$ cat src/rtl/lsp_prev_compose.sv
// MA-predicted LSP composition: lsp[j] = extract_h(L_mult(lsp_ele[j], fg_sum[j]) + sum_k fg[k][j]*freq_prev[k][j]).
// Drives the shared scratch memory, constant ROM and basic-op units. Holds no arithmetic of its own.
module lsp_prev_compose #(
  parameter int M     = 10,
  parameter int MA_NP = 4
) (
  input  logic        clk,
  input  logic        reset,
  input  logic        start,
  input  logic [10:0] lsp_eleAddr,
  input  logic [10:0] freq_prevAddr,
  input  logic [10:0] lspAddr,
  input  logic [10:0] fgAddr,
  input  logic [10:0] fg_sumAddr,
  input  logic [31:0] memIn,
  input  logic [31:0] constMemIn,
  input  logic [31:0] L_multIn,
  input  logic [31:0] L_macIn,
  input  logic [15:0] addIn,
  output logic [10:0] memReadAddr,
  output logic [10:0] constMemAddr,
  output logic [10:0] memWriteAddr,
  output logic [31:0] memOut,
  output logic        memWriteEn,
  output logic [15:0] L_multOutA,
  output logic [15:0] L_multOutB,
  output logic [31:0] L_macOutA,
  output logic [15:0] L_macOutB,
  output logic [15:0] L_macOutC,
  output logic [15:0] addOutA,
  output logic [15:0] addOutB,
  output logic        done
);

  typedef enum logic [2:0] {
    INIT, J_CHECK, ELE_RD, ELE_MULT, K_CHECK, PREV_RD, PREV_MAC, STORE
  } state_t;

  state_t      state;
  logic [3:0]  j;
  logic [2:0]  k;
  logic [31:0] L_acc;
  logic [10:0] j_ext;

  assign j_ext = {7'd0, j};

  // Only the low halves of the read buses and adder result carry meaning here.
  logic unused_bits;
  assign unused_bits = ^{memIn[31:16], constMemIn[31:16], addIn[15:4],
                         freq_prevAddr[5:0], fgAddr[5:0]};

  always_ff @(posedge clk) begin
    if (reset) begin
      state <= INIT;
      j     <= 4'd0;
      k     <= 3'd0;
      L_acc <= 32'd0;
    end else begin
      case (state)
        INIT: begin
          if (start) begin
            j     <= 4'd0;
            k     <= 3'd0;
            L_acc <= 32'd0;
            state <= J_CHECK;
          end
        end
        J_CHECK:  state <= (j == 4'(M)) ? INIT : ELE_RD;
        ELE_RD:   state <= ELE_MULT;
        ELE_MULT: begin
          L_acc <= L_multIn;
          k     <= 3'd0;
          state <= K_CHECK;
        end
        K_CHECK:  state <= (k == 3'(MA_NP)) ? STORE : PREV_RD;
        PREV_RD:  state <= PREV_MAC;
        PREV_MAC: begin
          L_acc <= L_macIn;
          k     <= addIn[2:0];
          state <= K_CHECK;
        end
        STORE: begin
          j     <= addIn[3:0];
          state <= J_CHECK;
        end
        default:  state <= INIT;
      endcase
    end
  end

  // Outputs decode from state alone; they are forced quiet while reset is asserted.
  always_comb begin
    memReadAddr  = 11'd0;
    constMemAddr = 11'd0;
    memWriteAddr = 11'd0;
    memOut       = 32'd0;
    memWriteEn   = 1'b0;
    L_multOutA   = 16'd0;
    L_multOutB   = 16'd0;
    L_macOutA    = 32'd0;
    L_macOutB    = 16'd0;
    L_macOutC    = 16'd0;
    addOutA      = 16'd0;
    addOutB      = 16'd0;
    done         = 1'b0;
    if (!reset) begin
      case (state)
        J_CHECK: done = (j == 4'(M));
        ELE_RD: begin
          memReadAddr  = lsp_eleAddr + j_ext;
          constMemAddr = fg_sumAddr + j_ext;
        end
        ELE_MULT: begin
          L_multOutA = memIn[15:0];
          L_multOutB = constMemIn[15:0];
        end
        PREV_RD: begin
          memReadAddr  = {freq_prevAddr[10:6], k[1:0], 4'd0} + j_ext;
          constMemAddr = {fgAddr[10:6], k[1:0], j};
        end
        PREV_MAC: begin
          L_macOutA = L_acc;
          L_macOutB = memIn[15:0];
          L_macOutC = constMemIn[15:0];
          addOutA   = {13'd0, k};
          addOutB   = 16'd1;
        end
        STORE: begin
          memWriteAddr = lspAddr + j_ext;
          memOut       = {{16{L_acc[31]}}, L_acc[31:16]};
          memWriteEn   = 1'b1;
          addOutA      = {12'd0, j};
          addOutB      = 16'd1;
        end
        default: ;
      endcase
    end
  end

endmodule

$ cat config.mk
export PLATFORM = ihp-sg13g2
export DESIGN_NAME = lsp_prev_compose
export DESIGN_NICKNAME = d
export VERILOG_FILES = /design/src/rtl/lsp_prev_compose.sv
export SDC_FILE = /design/constraint.sdc
export NUM_CORES = 1
export LEC_CHECK = 0
export BUFFER_PORTS_ARGS = -buffer_cell sg13g2_buf_4
export CORE_ASPECT_RATIO = 1.75
export CORE_UTILIZATION = 42
export DETAILED_ROUTE_END_ITERATION = 10
export PLACE_DENSITY = 0.84
export SETUP_SLACK_MARGIN = 0.15
export SYNTH_ARGS = -nofsm -noshare
export SYNTH_HDL_FRONTEND = slang
export SYNTH_SLANG_ARGS = --single-unit
$ cat constraint.sdc
create_clock -name clk -period 1.3 [get_ports clk]
set_input_delay 0.13 -clock clk [delete_from_list [all_inputs] [get_ports clk]]
set_output_delay 0.13 -clock clk [all_outputs]
set_load 0.005 [all_outputs]
; ---- Word level (Yosys, flattened, before mapping)
; Index checks and enable logic that the tools add are counted.
[totals]
regBits = 42
latchBits = 0
mem_bits_rw = 0
romBits = 0
out_inout_bits = 195
wordCells = 61
memories = 0
[op_classes]
addsub = 4
mul = 0
n_div = 0
magnitude_cmp = 0
eq_ne = 10
shift = 0
n_mux = 36
bitwise_logic = 0
n_reduce_logical = 7
[op_table]
columns = cell, count
row1 = 32-bit two-way mux, 5
row2 = 16-bit two-way mux, 8
row3 = 32-bit one-hot mux with 3 select lines, 1
row4 = 11-bit by 4-bit adder with 11-bit output, 4
row5 = 11-bit two-way mux, 4
row6 = 11-bit one-hot mux with 2 select lines, 2
row7 = 3-bit one-hot mux with 7 select lines, 1
row8 = 4-bit one-hot mux with 2 select lines, 2
row9 = "3-bit equality test, second input constant", 5
row10 = 3-bit one-hot mux with 3 select lines, 1
row11 = 4-bit two-way mux, 2
row12 = "3-bit by 2-bit equality test with 1-bit output, second input constant", 2
row13 = 1-bit two-way mux, 6
row14 = 3-bit two-way mux, 2
row15 = "4-bit equality test, second input constant", 1
row16 = 2-bit two-way mux, 2
row17 = 2-bit AND reduction, 2
row18 = 2-bit OR reduction, 2
row19 = "3-bit by 1-bit equality test with 1-bit output, second input constant", 1
row20 = 3-bit logical NOT, 1
row21 = 3-bit nonzero test, 1
row22 = "2-bit != test, second input constant", 1
row23 = 2-bit nonzero test, 1

; ---- Depth between registers and ports, before layout
; Gate-level depths: netlist (run 1).
[depth]
ltp_word = 4
mapped_depth = 8
ltp_nobuf = 7

; ---- Worst setup path after synthesis (run 1)
; No wires, ideal clock.
[synth_path]
kind = reg2out
from = register j[1]
to = output port constMemAddr[10]
t_arrival_ns = 1.006
slack_ns = 0.164
stages_incl_launch_ff = 7
path_buffers = 1
path_cell_list = dfrbpq_1 -> a22oi_1 -> nor4_2 -> o21ai_1 -> buf_4 -> or4_1 -> nand3_1
[synth_between]
elab_chain_len = 3
[synth_lines]
columns = element, line_no
row1 = "start, declared", 40  ; logic [3:0] j;
row2 = "start signal, assigned", 83  ; j <= addIn[3:0];
row3 = 11-bit by 4-bit adder with 11-bit output, 111  ; constMemAddr = fg_sumAddr + j_ext;
row4 = 11-bit one-hot mux with 2 select lines, 107  ; case (state)
row5 = 11-bit two-way mux, 106  ; if (!reset) begin
row6 = "end, declared", 21  ; output logic [10:0] constMemAddr,
; Every way passes these cells.

; ---- Worst setup path in the final report (run 1)
[layout_path]
from = register j[3]
to = output port memReadAddr[6]
[layout_between]
elab_chain_len = 3
elab_cells_between_ends = 4
classes_between = add/sub (2) / mux (2)
[layout_lines]
columns = element, line_no
row1 = 11-bit by 4-bit adder with 11-bit output (on tied branches), "118, 110"
row2 = 11-bit one-hot mux with 2 select lines *, 107
row3 = 11-bit two-way mux *, 106
row4 = "end, declared", 20  ; output logic [10:0] memReadAddr,
; Every way passes the cells marked *; elsewhere a longest branch is shown, timed or not.

==> impl_metrics.env, run 1 <==
export IMPL_clkTransAtPathRegs_ns=0.03
export IMPL_placed_cells=984
export IMPL_cts_sink_count=42
export IMPL_die_w_um=134
export IMPL_rsz0062_at_grt="yes"
export IMPL_r2r_start="state[0]"
export IMPL_ctsHtreeMaxLevel=3
export IMPL_viasPerCell=6.90
export IMPL_period_minus_slack_ns=1.76
export IMPL_hold_viol=0
export IMPL_drc_errors=0
export IMPL_drt_wl_total_um=46800
export IMPL_cp_max_fo=7
export IMPL_synth_top_cell_area_share=0.286
export IMPL_crit_path_frequent_cell="o21ai_1"
export IMPL_ant_nets=0
export IMPL_dp_hpwl_um=25200
export IMPL_clk_path_buf_depth=2
export IMPL_period_share=1.35
export IMPL_cts_root_buf="buf_8"
export IMPL_pre_cts_slack_ns=-0.0434
export IMPL_synth_top_area_cell="dfrbpq_1"
export IMPL_synth_most_common_cell="and2_1"
export IMPL_hold_start="addIn[3]"
export IMPL_antenna_found_initial=0
export IMPL_ys_ff_latch=42
export IMPL_yosysWarnings=1
export IMPL_io_buffers=313
export IMPL_final_setup_worst_slack_ns=-0.455
export IMPL_grtUsageTotal=0.172
export IMPL_area_growth_syn_to_layout_pct=122
export IMPL_top_layer_used="Metal5"
export IMPL_synth_area_leaders="dfrbpq_1 (29%), and2_1 (15%), nand2_1 (7.4%)"
export IMPL_grt_max_degree=9
export IMPL_fmax_ghz=0.570
export IMPL_cp_arrival_ns=1.63
export IMPL_synth_top_flop_cell="dfrbpq_1"
export IMPL_pin_count=397
export IMPL_num_vias=7614
export IMPL_initial_core_util=0.430
export IMPL_tap_cells=0
export IMPL_grt_pass1_vias=6062
export IMPL_drive_gt1_frac=0.530
export IMPL_crit_chain="inv_2 -> a21oi_1 -> buf_2 -> o21ai_1 -> xor2_1 -> o21ai_1 -> buf_4"
export IMPL_reg2reg_slack_ns=-0.35
export IMPL_startpoint="j[3]"
export IMPL_cp_slowest_cell="o21ai_1"
export IMPL_powerDensity_nw_per_um2=236
export IMPL_grt_pass1_wl_um=51100
export IMPL_synthTopCellsByCount="and2_1 (121), nand2_1 (73), buf_1 (58), a21oi_1 (52), a22oi_1 (44)"
export IMPL_clock_skew_final_ns=0.00760
export IMPL_num_rows=45
export IMPL_drv_fanout=0
export IMPL_worstPathRequired_ns=1.17
export IMPL_ir_drop_mv=17.3
export IMPL_drtIter0Drc=1056
export IMPL_yosysUniqueCellTypes=34
export IMPL_worstReg2RegEnd="k[2]"
export IMPL_drtPass1Iterations=5
export IMPL_maxCapViolCount=0
export IMPL_violations="setup timing"
export IMPL_clock_latency_ns=0.18
export IMPL_diodes=0
export IMPL_nNetsFinal=1302
export IMPL_setup_viol=197
export IMPL_drt_metal2_wl_um=21300
export IMPL_cpPeakStageDelay_ns=0.27
export IMPL_status="complete, but fails checks"
export IMPL_worst_slew_pin_slew_ns=0.261
export IMPL_seq_area_frac_synth=0.286
export IMPL_cp_top_family="compound AO/OA/AOI/OAI gates"
export IMPL_synth_area_per_cell_sq_um=12.0
export IMPL_cp_endpoint="memReadAddr[6]"
export IMPL_dieArea_sq_um=27900
export IMPL_cp_depth=7
export IMPL_place_area_sq_um=12300
export IMPL_syn_cell_area_sq_um=7200
export IMPL_syn_instance_count=600
export IMPL_numCtsBuffers=9
export IMPL_cts_tree="done"
export IMPL_wl_metal3_um=15900
export IMPL_critical_path_class="flop to output pin"
export IMPL_reg2reg_depth=13
export IMPL_die_height_um=208
export IMPL_final_cells=1104
export IMPL_leakage_uw=0.327
export IMPL_worstSetupEndpointType="output pin"
export IMPL_hold_class="primary input to flop"
export IMPL_final_util=0.956
export IMPL_dr_wl_metal4_um=9490
export IMPL_maxSlewHeadroom=0.896
export IMPL_gr_total_overflow=0
export IMPL_place_congestion=0.657
export IMPL_final_cell_area_sq_um=16000
export IMPL_wl_per_cell_um=42.4
export IMPL_cp_start_kind="flop"
export IMPL_critPathBufInv=3
export IMPL_core_area_sq_um=16700
export IMPL_drv_slew=0
==> tightest hold or removal path: cells and delay by family <==
kind | cells | cell delay [ns]
compound gates | 1 | 0.08
buf+inv | 2 | 0.11
==> flip-flops by register name, indices dropped and copies added (netlist names) <==
name,flops
state,3
k,3
j,4
L_acc,32
==> how the worst min path moves through the flow <==
stage | slack, ns | cells past startpoint | end
CTS | 0.13 | 3 | k[2]
detailed placement | 0.29 | 2 | L_acc[0]
global placement | 0.28 | 2 | L_acc[1]
finish | 0.17 | 3 | j[3]
global route | 0.15 | 3 | j[3]
floorplan | 0.23 | 2 | k[0]
==> layout by cell type (no fill, tap or decap), types with 14 or more instances in the layout <==
master and n:
buf_4 214, buf_8 150, buf_1 94, and2_1 84, a22oi_1 44, buf_2 43
tiehi 42, a21oi_2 41, o21ai_1 40, nand2_2 39, and2_2 37, dfrbpq_1 35
nand2_1 35, tielo 27, inv_1 22, nor2_2 19, buf_16 17, nand3_1 14
==> cell type report <==
type | count | area, sq um
Sequential cell | 42 | 2070
Tie cell | 69 | 501
Multi-Input combinational cell | 445 | 4750
Timing Repair Buffer | 509 | 8280
Clock buffer | 9 | 212
Inverter | 24 | 160
Fill cell | 279 | 740
Clock inverter | 6 | 32.7
==> logic make-up (layout without fill, tap and decap cells) <==
family | Yosys count | in the layout | synth area share
AOI/OAI and AO/OA | 140 | 140 | 0.190
xor gates and xnor gates | 23 | 23 | 0.0463
DFF | 42 | 42 | 0.286
buffers and inverters | 111 | 548 | 0.126
and+or+nand+nor | 282 | 282 | 0.351
other | 2 | 69 | 0.00202
==> through the flow <==
stage	total power [uW]	setup TNS (ns)	hold slack (ns)
2_1_floorplan	2050	0	0.226
3_3_place_gp	2410	-0.0381	0.281
3_5_place_dp	2430	-0.569	0.289
4_1_cts	3470	-1.64	0.129
5_1_grt	3830	-37.11	0.150
6_report	3770	-30.00	0.166
==> where the power goes <==
part	total [uW]	internal (uW)	switching, uW
combinational	1010	541	467
sequential	1810	1790	21.9
clock	951	524	426
total	3770	2850	915
==> metal layers <==
metal   vias to the layer above  GRT usage
Metal4                       38     0.0219
Metal3                      997      0.216
Metal5                        -          0
Metal1                     2948          -
Metal2                     3631      0.487
==> repair_timing <==
item                                    in CTS  in global routing
resized for setup                          248                143
pin swaps                                   78                 70
setup buffers                               70                 35
hold buffers                                 0                  0
endpoints found under the setup margin     198                208
Power figures use the tool's default switching activity.
==> inputs of run 2 (changes only) <==
--- a/config.mk
+++ b/config.mk
@@ -8,6 +8,7 @@
 export BUFFER_PORTS_ARGS = -buffer_cell sg13g2_buf_4
 export CORE_ASPECT_RATIO = 1.75
 export CORE_UTILIZATION = 42
+export CTS_CLUSTER_SIZE = 8
 export DETAILED_ROUTE_END_ITERATION = 10
 export PLACE_DENSITY = 0.84
 export SETUP_SLACK_MARGIN = 0.15
==> constraint.sdc (replaced) <==
create_clock -name clk -period 2 [get_ports clk]
set_input_delay 0.2 -clock clk [delete_from_list [all_inputs] [get_ports clk]]
set_output_delay 0.2 -clock clk [all_outputs]
set_load 0.1 [all_outputs]
==> run 2 against run 1 <==
  * Sequential share of layout area increased by 3.8 points
  * The run now ends clean
  * Combinational power down 45%
  * Cell count fell by 11%
==> impl_metrics.env, run 2 (same netlist as run 1, synthesis figures left out) <==
export IMPL_wl_metal3_um=11800
export IMPL_numCtsBuffers=9
export IMPL_cp_depth=8
export IMPL_final_common_cell="buf_4"
export IMPL_gr_total_overflow=0
export IMPL_r2r_start="state[1]"
export IMPL_area_growth_syn_to_layout_pct=70.9
export IMPL_worstPathRequired_ns=1.80
export IMPL_whs_ns=0.205
export IMPL_clk_path_buf_depth=2
export IMPL_ctsHtreeMaxLevel=3
export IMPL_maxCapViolCount=0
export IMPL_cts_hold_buf=0
export IMPL_critPathBufInv=3
export IMPL_cts_root_buf="buf_8"
export IMPL_cpPeakStageDelay_ns=0.21
export IMPL_worst_slew_pin_slew_ns=0.288
export IMPL_cp_max_fo=7
export IMPL_startpoint="j[0]"
export IMPL_fillers=799
export IMPL_drive_gt1_frac=0.357
export IMPL_die_w_um=134
export IMPL_drv_slew=0
export IMPL_ir_drop_mv=2.53
export IMPL_grtUsageTotal=0.131
export IMPL_clock_latency_ns=0.17
export IMPL_cp_arrival_ns=1.53
export IMPL_top_register="L_acc"
export IMPL_reg2reg_depth=8
export IMPL_status="complete, no violations"
export IMPL_final_util=0.736
export IMPL_wl_per_cell_um=27.6
export IMPL_cp_endpoint="constMemAddr[5]"
export IMPL_dp_hpwl_um=24200
export IMPL_io_buffers=313
export IMPL_setup_viol=0
export IMPL_cp_slowest_cell="dfrbpq_1"
export IMPL_viasPerCell=5.46
export IMPL_nNetsFinal=1182
export IMPL_tap_cells=0
export IMPL_grt_pass1_vias=5138
export IMPL_crit_chain="buf_1 -> a22oi_1 -> nor4_2 -> o21ai_1 -> buf_4 -> xor2_1 -> o21ai_1 -> buf_4"
export IMPL_cp_top_family="buffers and inverters"
export IMPL_hold_viol=0
export IMPL_core_area_sq_um=16700
export IMPL_grt_pass1_wl_um=39200
export IMPL_powerDensity_nw_per_um2=186
export IMPL_diodes=0
export IMPL_drtPass1Iterations=4
export IMPL_dr_wl_metal4_um=1520
export IMPL_reg_top3="L_acc (32), j (4)"
export IMPL_worstSetupEndpointType="output pin"
export IMPL_cp_start_kind="flop"
export IMPL_drv_fanout=0
export IMPL_drt_wl_total_um=27100
export IMPL_critical_path_class="flop to output pin"
export IMPL_maxSlewHeadroom=0.885
export IMPL_pin_count=397
export IMPL_reg2reg_slack_ns=0.40
export IMPL_fmax_ghz=0.579
export IMPL_die_height_um=208
export IMPL_finalSetupTns_ns=0
export IMPL_dieArea_sq_um=27900
export IMPL_period_minus_slack_ns=1.73
export IMPL_antenna_found_initial=0
export IMPL_period_share=0.863
export IMPL_num_rows=45
export IMPL_initial_core_util=0.430
export IMPL_p_total_uw=2290
export IMPL_rsz0062_at_grt="no"
export IMPL_clkTransAtPathRegs_ns=0.03
export IMPL_worstReg2RegEnd="L_acc[9]"
export IMPL_drt_metal2_wl_um=13800
export IMPL_leakage_uw=0.390
export IMPL_largest_reg_flops=32
export IMPL_cts_tree="done"
export IMPL_mostFrequentLayoutCells="buf_4 (315), and2_1 (120), nand2_1 (72)"
export IMPL_hold_class="primary input to flop"
export IMPL_ant_nets=0
export IMPL_drc_errors=0
export IMPL_place_congestion=0.646
export IMPL_clock_skew_final_ns=0.00377
export IMPL_cts_sink_count=42
export IMPL_grt_max_degree=9
export IMPL_drtIter0Drc=339
export IMPL_num_vias=5369
-- run 2: changes by cell type in the layout (fill, tap and decap cells not counted), sizes merged --
cell,delta
buf,-120
-- run 2: routing by layer --
metal,global-route usage,vias to the layer above,part of all wire
Metal4,0.00539,2,0.056
Metal1,-,2699,-
Metal2,0.343,2428,0.51
Metal3,0.192,240,0.44
Metal5,0,-,0.000037
-- run 2: worst reg2reg max path, delay by kind of cell, from the launching register on --
family | cells | stage delay (ns)
AND/OR/NAND/NOR | 2 | 0.25
AO/OA/AOI/OAI | 2 | 0.20
buffers and inverters | 4 | 0.78
flip-flops | 1 | 0.24
-- run 2: timing repair --
action / in CTS / in global routing
setup buffers: 2 / 10
gates resized for setup: 0 / 8
setup endpoints to repair: 2 / 64
pin swaps: 2 / 8
cloned: 0 / 0
-- run 2: area by class of cell --
type	count	area, sq um	share of cell area
inverters	24	140	0.0113
tie cells	69	501	0.0407
repair buffers	389	5120	0.416
clock buffers	9	212	0.0172
flip-flops and latches	42	2060	0.167
multi-input cells	445	4240	0.345
clock inverters	6	32.7	0.00265
-- run 2: metrics by stage --
stage,std cells,area [sq um],setup WS (ns)
5_1_grt,984,12300,0.140
4_1_cts,974,12200,0.151
3_5_place_dp,957,11900,0.296
2_1_floorplan,667,7730,0.178
6_report,984,12300,0.274
3_3_place_gp,957,11900,0.355
-- run 2: where the power goes --
part / internal [uW] / switching (uW) / total (uW)
registers: 1160 / 10.9 / 1170
logic: 211 / 346 / 557
clock network: 340 / 224 / 564
total: 1710 / 581 / 2290
-- run 2: how the worst min path moves through the flow --
stage,start,cells after the start,endpoint,slack [ns]
6_report,addIn[1],3,k[1],0.21
5_1_grt,addIn[1],3,k[1],0.19
4_1_cts,addIn[1],3,k[1],0.19
3_5_place_dp,L_acc[4],2,L_acc[4],0.29
3_3_place_gp,L_acc[2],2,L_acc[2],0.28
2_1_floorplan,L_acc[0],2,L_acc[0],0.27
==> inputs of run 3 (changes only) <==
--- a/config.mk
+++ b/config.mk
@@ -10,7 +10,7 @@
 export CORE_UTILIZATION = 42
 export CTS_CLUSTER_SIZE = 8
 export DETAILED_ROUTE_END_ITERATION = 10
-export PLACE_DENSITY = 0.84
+export PLACE_DENSITY_LB_ADDON = 0.15
 export SETUP_SLACK_MARGIN = 0.15
 export SYNTH_ARGS = -nofsm -noshare
 export SYNTH_HDL_FRONTEND = slang
==> run 3 against run 2 <==
  * Cell area rose by 0.93%
  * Die area unchanged
  * Power up 0.36%
  * Critical path type unchanged
  * Critical endpoint is now addOutA[2]
  * Largest power group unchanged
==> impl_metrics.env, run 3 (same netlist as run 1, synthesis figures left out) <==
export IMPL_status="complete, no violations"
export IMPL_drtPass1Iterations=5
export IMPL_dp_hpwl_um=24400
export IMPL_largest_reg_flops=32
export IMPL_ctsHtreeMaxLevel=3
export IMPL_antenna_found_initial=0
export IMPL_drv_fanout=0
export IMPL_ant_nets=0
export IMPL_worst_slew_pin_slew_ns=0.404
export IMPL_drive_gt1_frac=0.355
export IMPL_reg2reg_depth=7
export IMPL_place_area_sq_um=11900
export IMPL_final_cell_area_sq_um=12400
export IMPL_dieArea_sq_um=27900
export IMPL_maxSlewHeadroom=0.839
export IMPL_r2r_start="state[1]"
export IMPL_mostFrequentLayoutCells="buf_4 (310), and2_1 (120), buf_1 (76)"
export IMPL_reg2reg_slack_ns=0.36
export IMPL_clkTransAtPathRegs_ns=0.03
export IMPL_clk_path_buf_depth=2
export IMPL_initial_core_util=0.430
export IMPL_maxCapViolCount=0
export IMPL_diodes=0
export IMPL_hold_viol=0
export IMPL_tap_cells=0
export IMPL_finalSetupTns_ns=0
export IMPL_placed_cells=949
export IMPL_area_growth_syn_to_layout_pct=72.5
export IMPL_period_minus_slack_ns=1.83
export IMPL_grt_pass1_vias=5083
export IMPL_cts_hold_buf=0
export IMPL_gr_total_overflow=0
export IMPL_setup_viol=0
export IMPL_rsz0062_at_grt="yes"
export IMPL_dr_wl_metal4_um=1270
export IMPL_period_share=0.915
export IMPL_startpoint="state[1]"
export IMPL_p_total_uw=2300
export IMPL_grtUsageTotal=0.132
export IMPL_leakage_uw=0.382
export IMPL_top_register="L_acc"
export IMPL_io_buffers=313
export IMPL_fmax_ghz=0.546
export IMPL_pin_count=397
export IMPL_wl_per_cell_um=28.2
export IMPL_drc_errors=0
export IMPL_drv_slew=0
export IMPL_die_w_um=134
export IMPL_cts_sink_count=42
export IMPL_grt_max_degree=9
export IMPL_ir_drop_mv=3.15
export IMPL_grt_pass1_wl_um=39600
export IMPL_num_vias=5513
export IMPL_drt_metal2_wl_um=15100
export IMPL_drt_wl_total_um=28200
export IMPL_place_congestion=0.726
export IMPL_worstReg2RegEnd="L_acc[26]"
export IMPL_nNetsFinal=1195
export IMPL_wl_metal3_um=11800
export IMPL_die_height_um=208
export IMPL_clock_latency_ns=0.18
export IMPL_final_common_cell="buf_4"
export IMPL_viasPerCell=5.53
export IMPL_num_rows=45
export IMPL_cp_max_fo=7
export IMPL_cp_endpoint="addOutA[2]"
export IMPL_drtIter0Drc=322
export IMPL_cts_tree="done"
export IMPL_hold_class="primary input to flop"
export IMPL_clock_skew_final_ns=0.00283
export IMPL_worstSetupEndpointType="output pin"
export IMPL_final_cells=997
export IMPL_core_area_sq_um=16700
export IMPL_powerDensity_nw_per_um2=185
export IMPL_numCtsBuffers=9
export IMPL_cts_root_buf="buf_8"
export IMPL_reg_top3="L_acc (32), j (4)"
export IMPL_cp_arrival_ns=1.63
export IMPL_critical_path_class="flop to output pin"
export IMPL_cp_start_kind="flop"
export IMPL_worstPathRequired_ns=1.80
[run 3: changes by cell type in the layout (fill, tap and decap cells not counted)]
cell / previous run / this run
dfrbpq_1: 41 / 40
buf_8: 9 / 12
dfrbpq_2: 1 / 2
nand2_1: 72 / 73
nand2_2: 2 / 1
buf_1: 66 / 76
buf_2: 8 / 13
buf_4: 315 / 310
[run 3: layout make-up]
class | count | area [sq um]
tie | 69 | 501
fill | 821 | 4310
clock buffer | 9 | 212
timing repair buffer | 402 | 5240
sequential | 42 | 2060
inverter | 24 | 140
multi-input combinational | 445 | 4240
clock inverter | 6 | 32.7
[run 3: how the worst min path moves through the flow]
| stage | from | to | slack (ns) | cells after the start |
|---|---|---|---|---|
| 6_report | reset | L_acc[30] | 0.17 | 2 |
| 4_1_cts | reset | L_acc[30] | 0.17 | 2 |
| 5_1_grt | reset | L_acc[30] | 0.17 | 2 |
| 3_3_place_gp | L_acc[0] | L_acc[0] | 0.28 | 2 |
| 2_1_floorplan | L_acc[0] | L_acc[0] | 0.27 | 2 |
| 3_5_place_dp | L_acc[0] | L_acc[0] | 0.28 | 2 |
[run 3: stage by stage]
| step | hold slack, ns | setup WS [ns] | util |
|---|---|---|---|
| after floorplan | 0.272 | 0.178 | - |
| after CTS | 0.168 | 0.158 | 0.726 |
| after global routing | 0.171 | 0.0127 | 0.742 |
| after global placement | 0.279 | 0.339 | 0.711 |
| after detailed placement | 0.284 | 0.263 | 0.711 |
| final | 0.174 | 0.170 | 0.742 |
[run 3: per-layer routing]
| metal | track usage | part of all wire | vias up |
|---|---|---|---|
| Metal1 | - | - | 2717 |
| Metal2 | 0.358 | 0.54 | 2554 |
| Metal3 | 0.189 | 0.42 | 242 |
| Metal4 | 0.00152 | 0.045 | 0 |
| Metal5 | 0 | 0 | - |
[run 3: where the power goes]
group          switching [uW]  total, uW  internal (uW)
logic                     345        555            210
registers                11.1       1170           1160
clock network             235        574            340
total                     590       2300           1710
[run 3: timing repair]
action / in CTS / in global routing
resized for setup: 2 / 9
pin swaps: 2 / 9
setup buffers: 0 / 33
setup endpoints to repair: 5 / 44
[run 3: critical path, stage by stage, from the launching register on]
cell and delay (ns):
dfrbpq_1 0.25, nand3_1 0.20, buf_1 0.11, buf_1 0.07, buf_1 0.07, buf_1 0.07
buf_1 0.07, buf_1 0.06, buf_1 0.07, buf_1 0.08, buf_1 0.07, buf_1 0.07
a21oi_1 0.08, buf_4 0.19
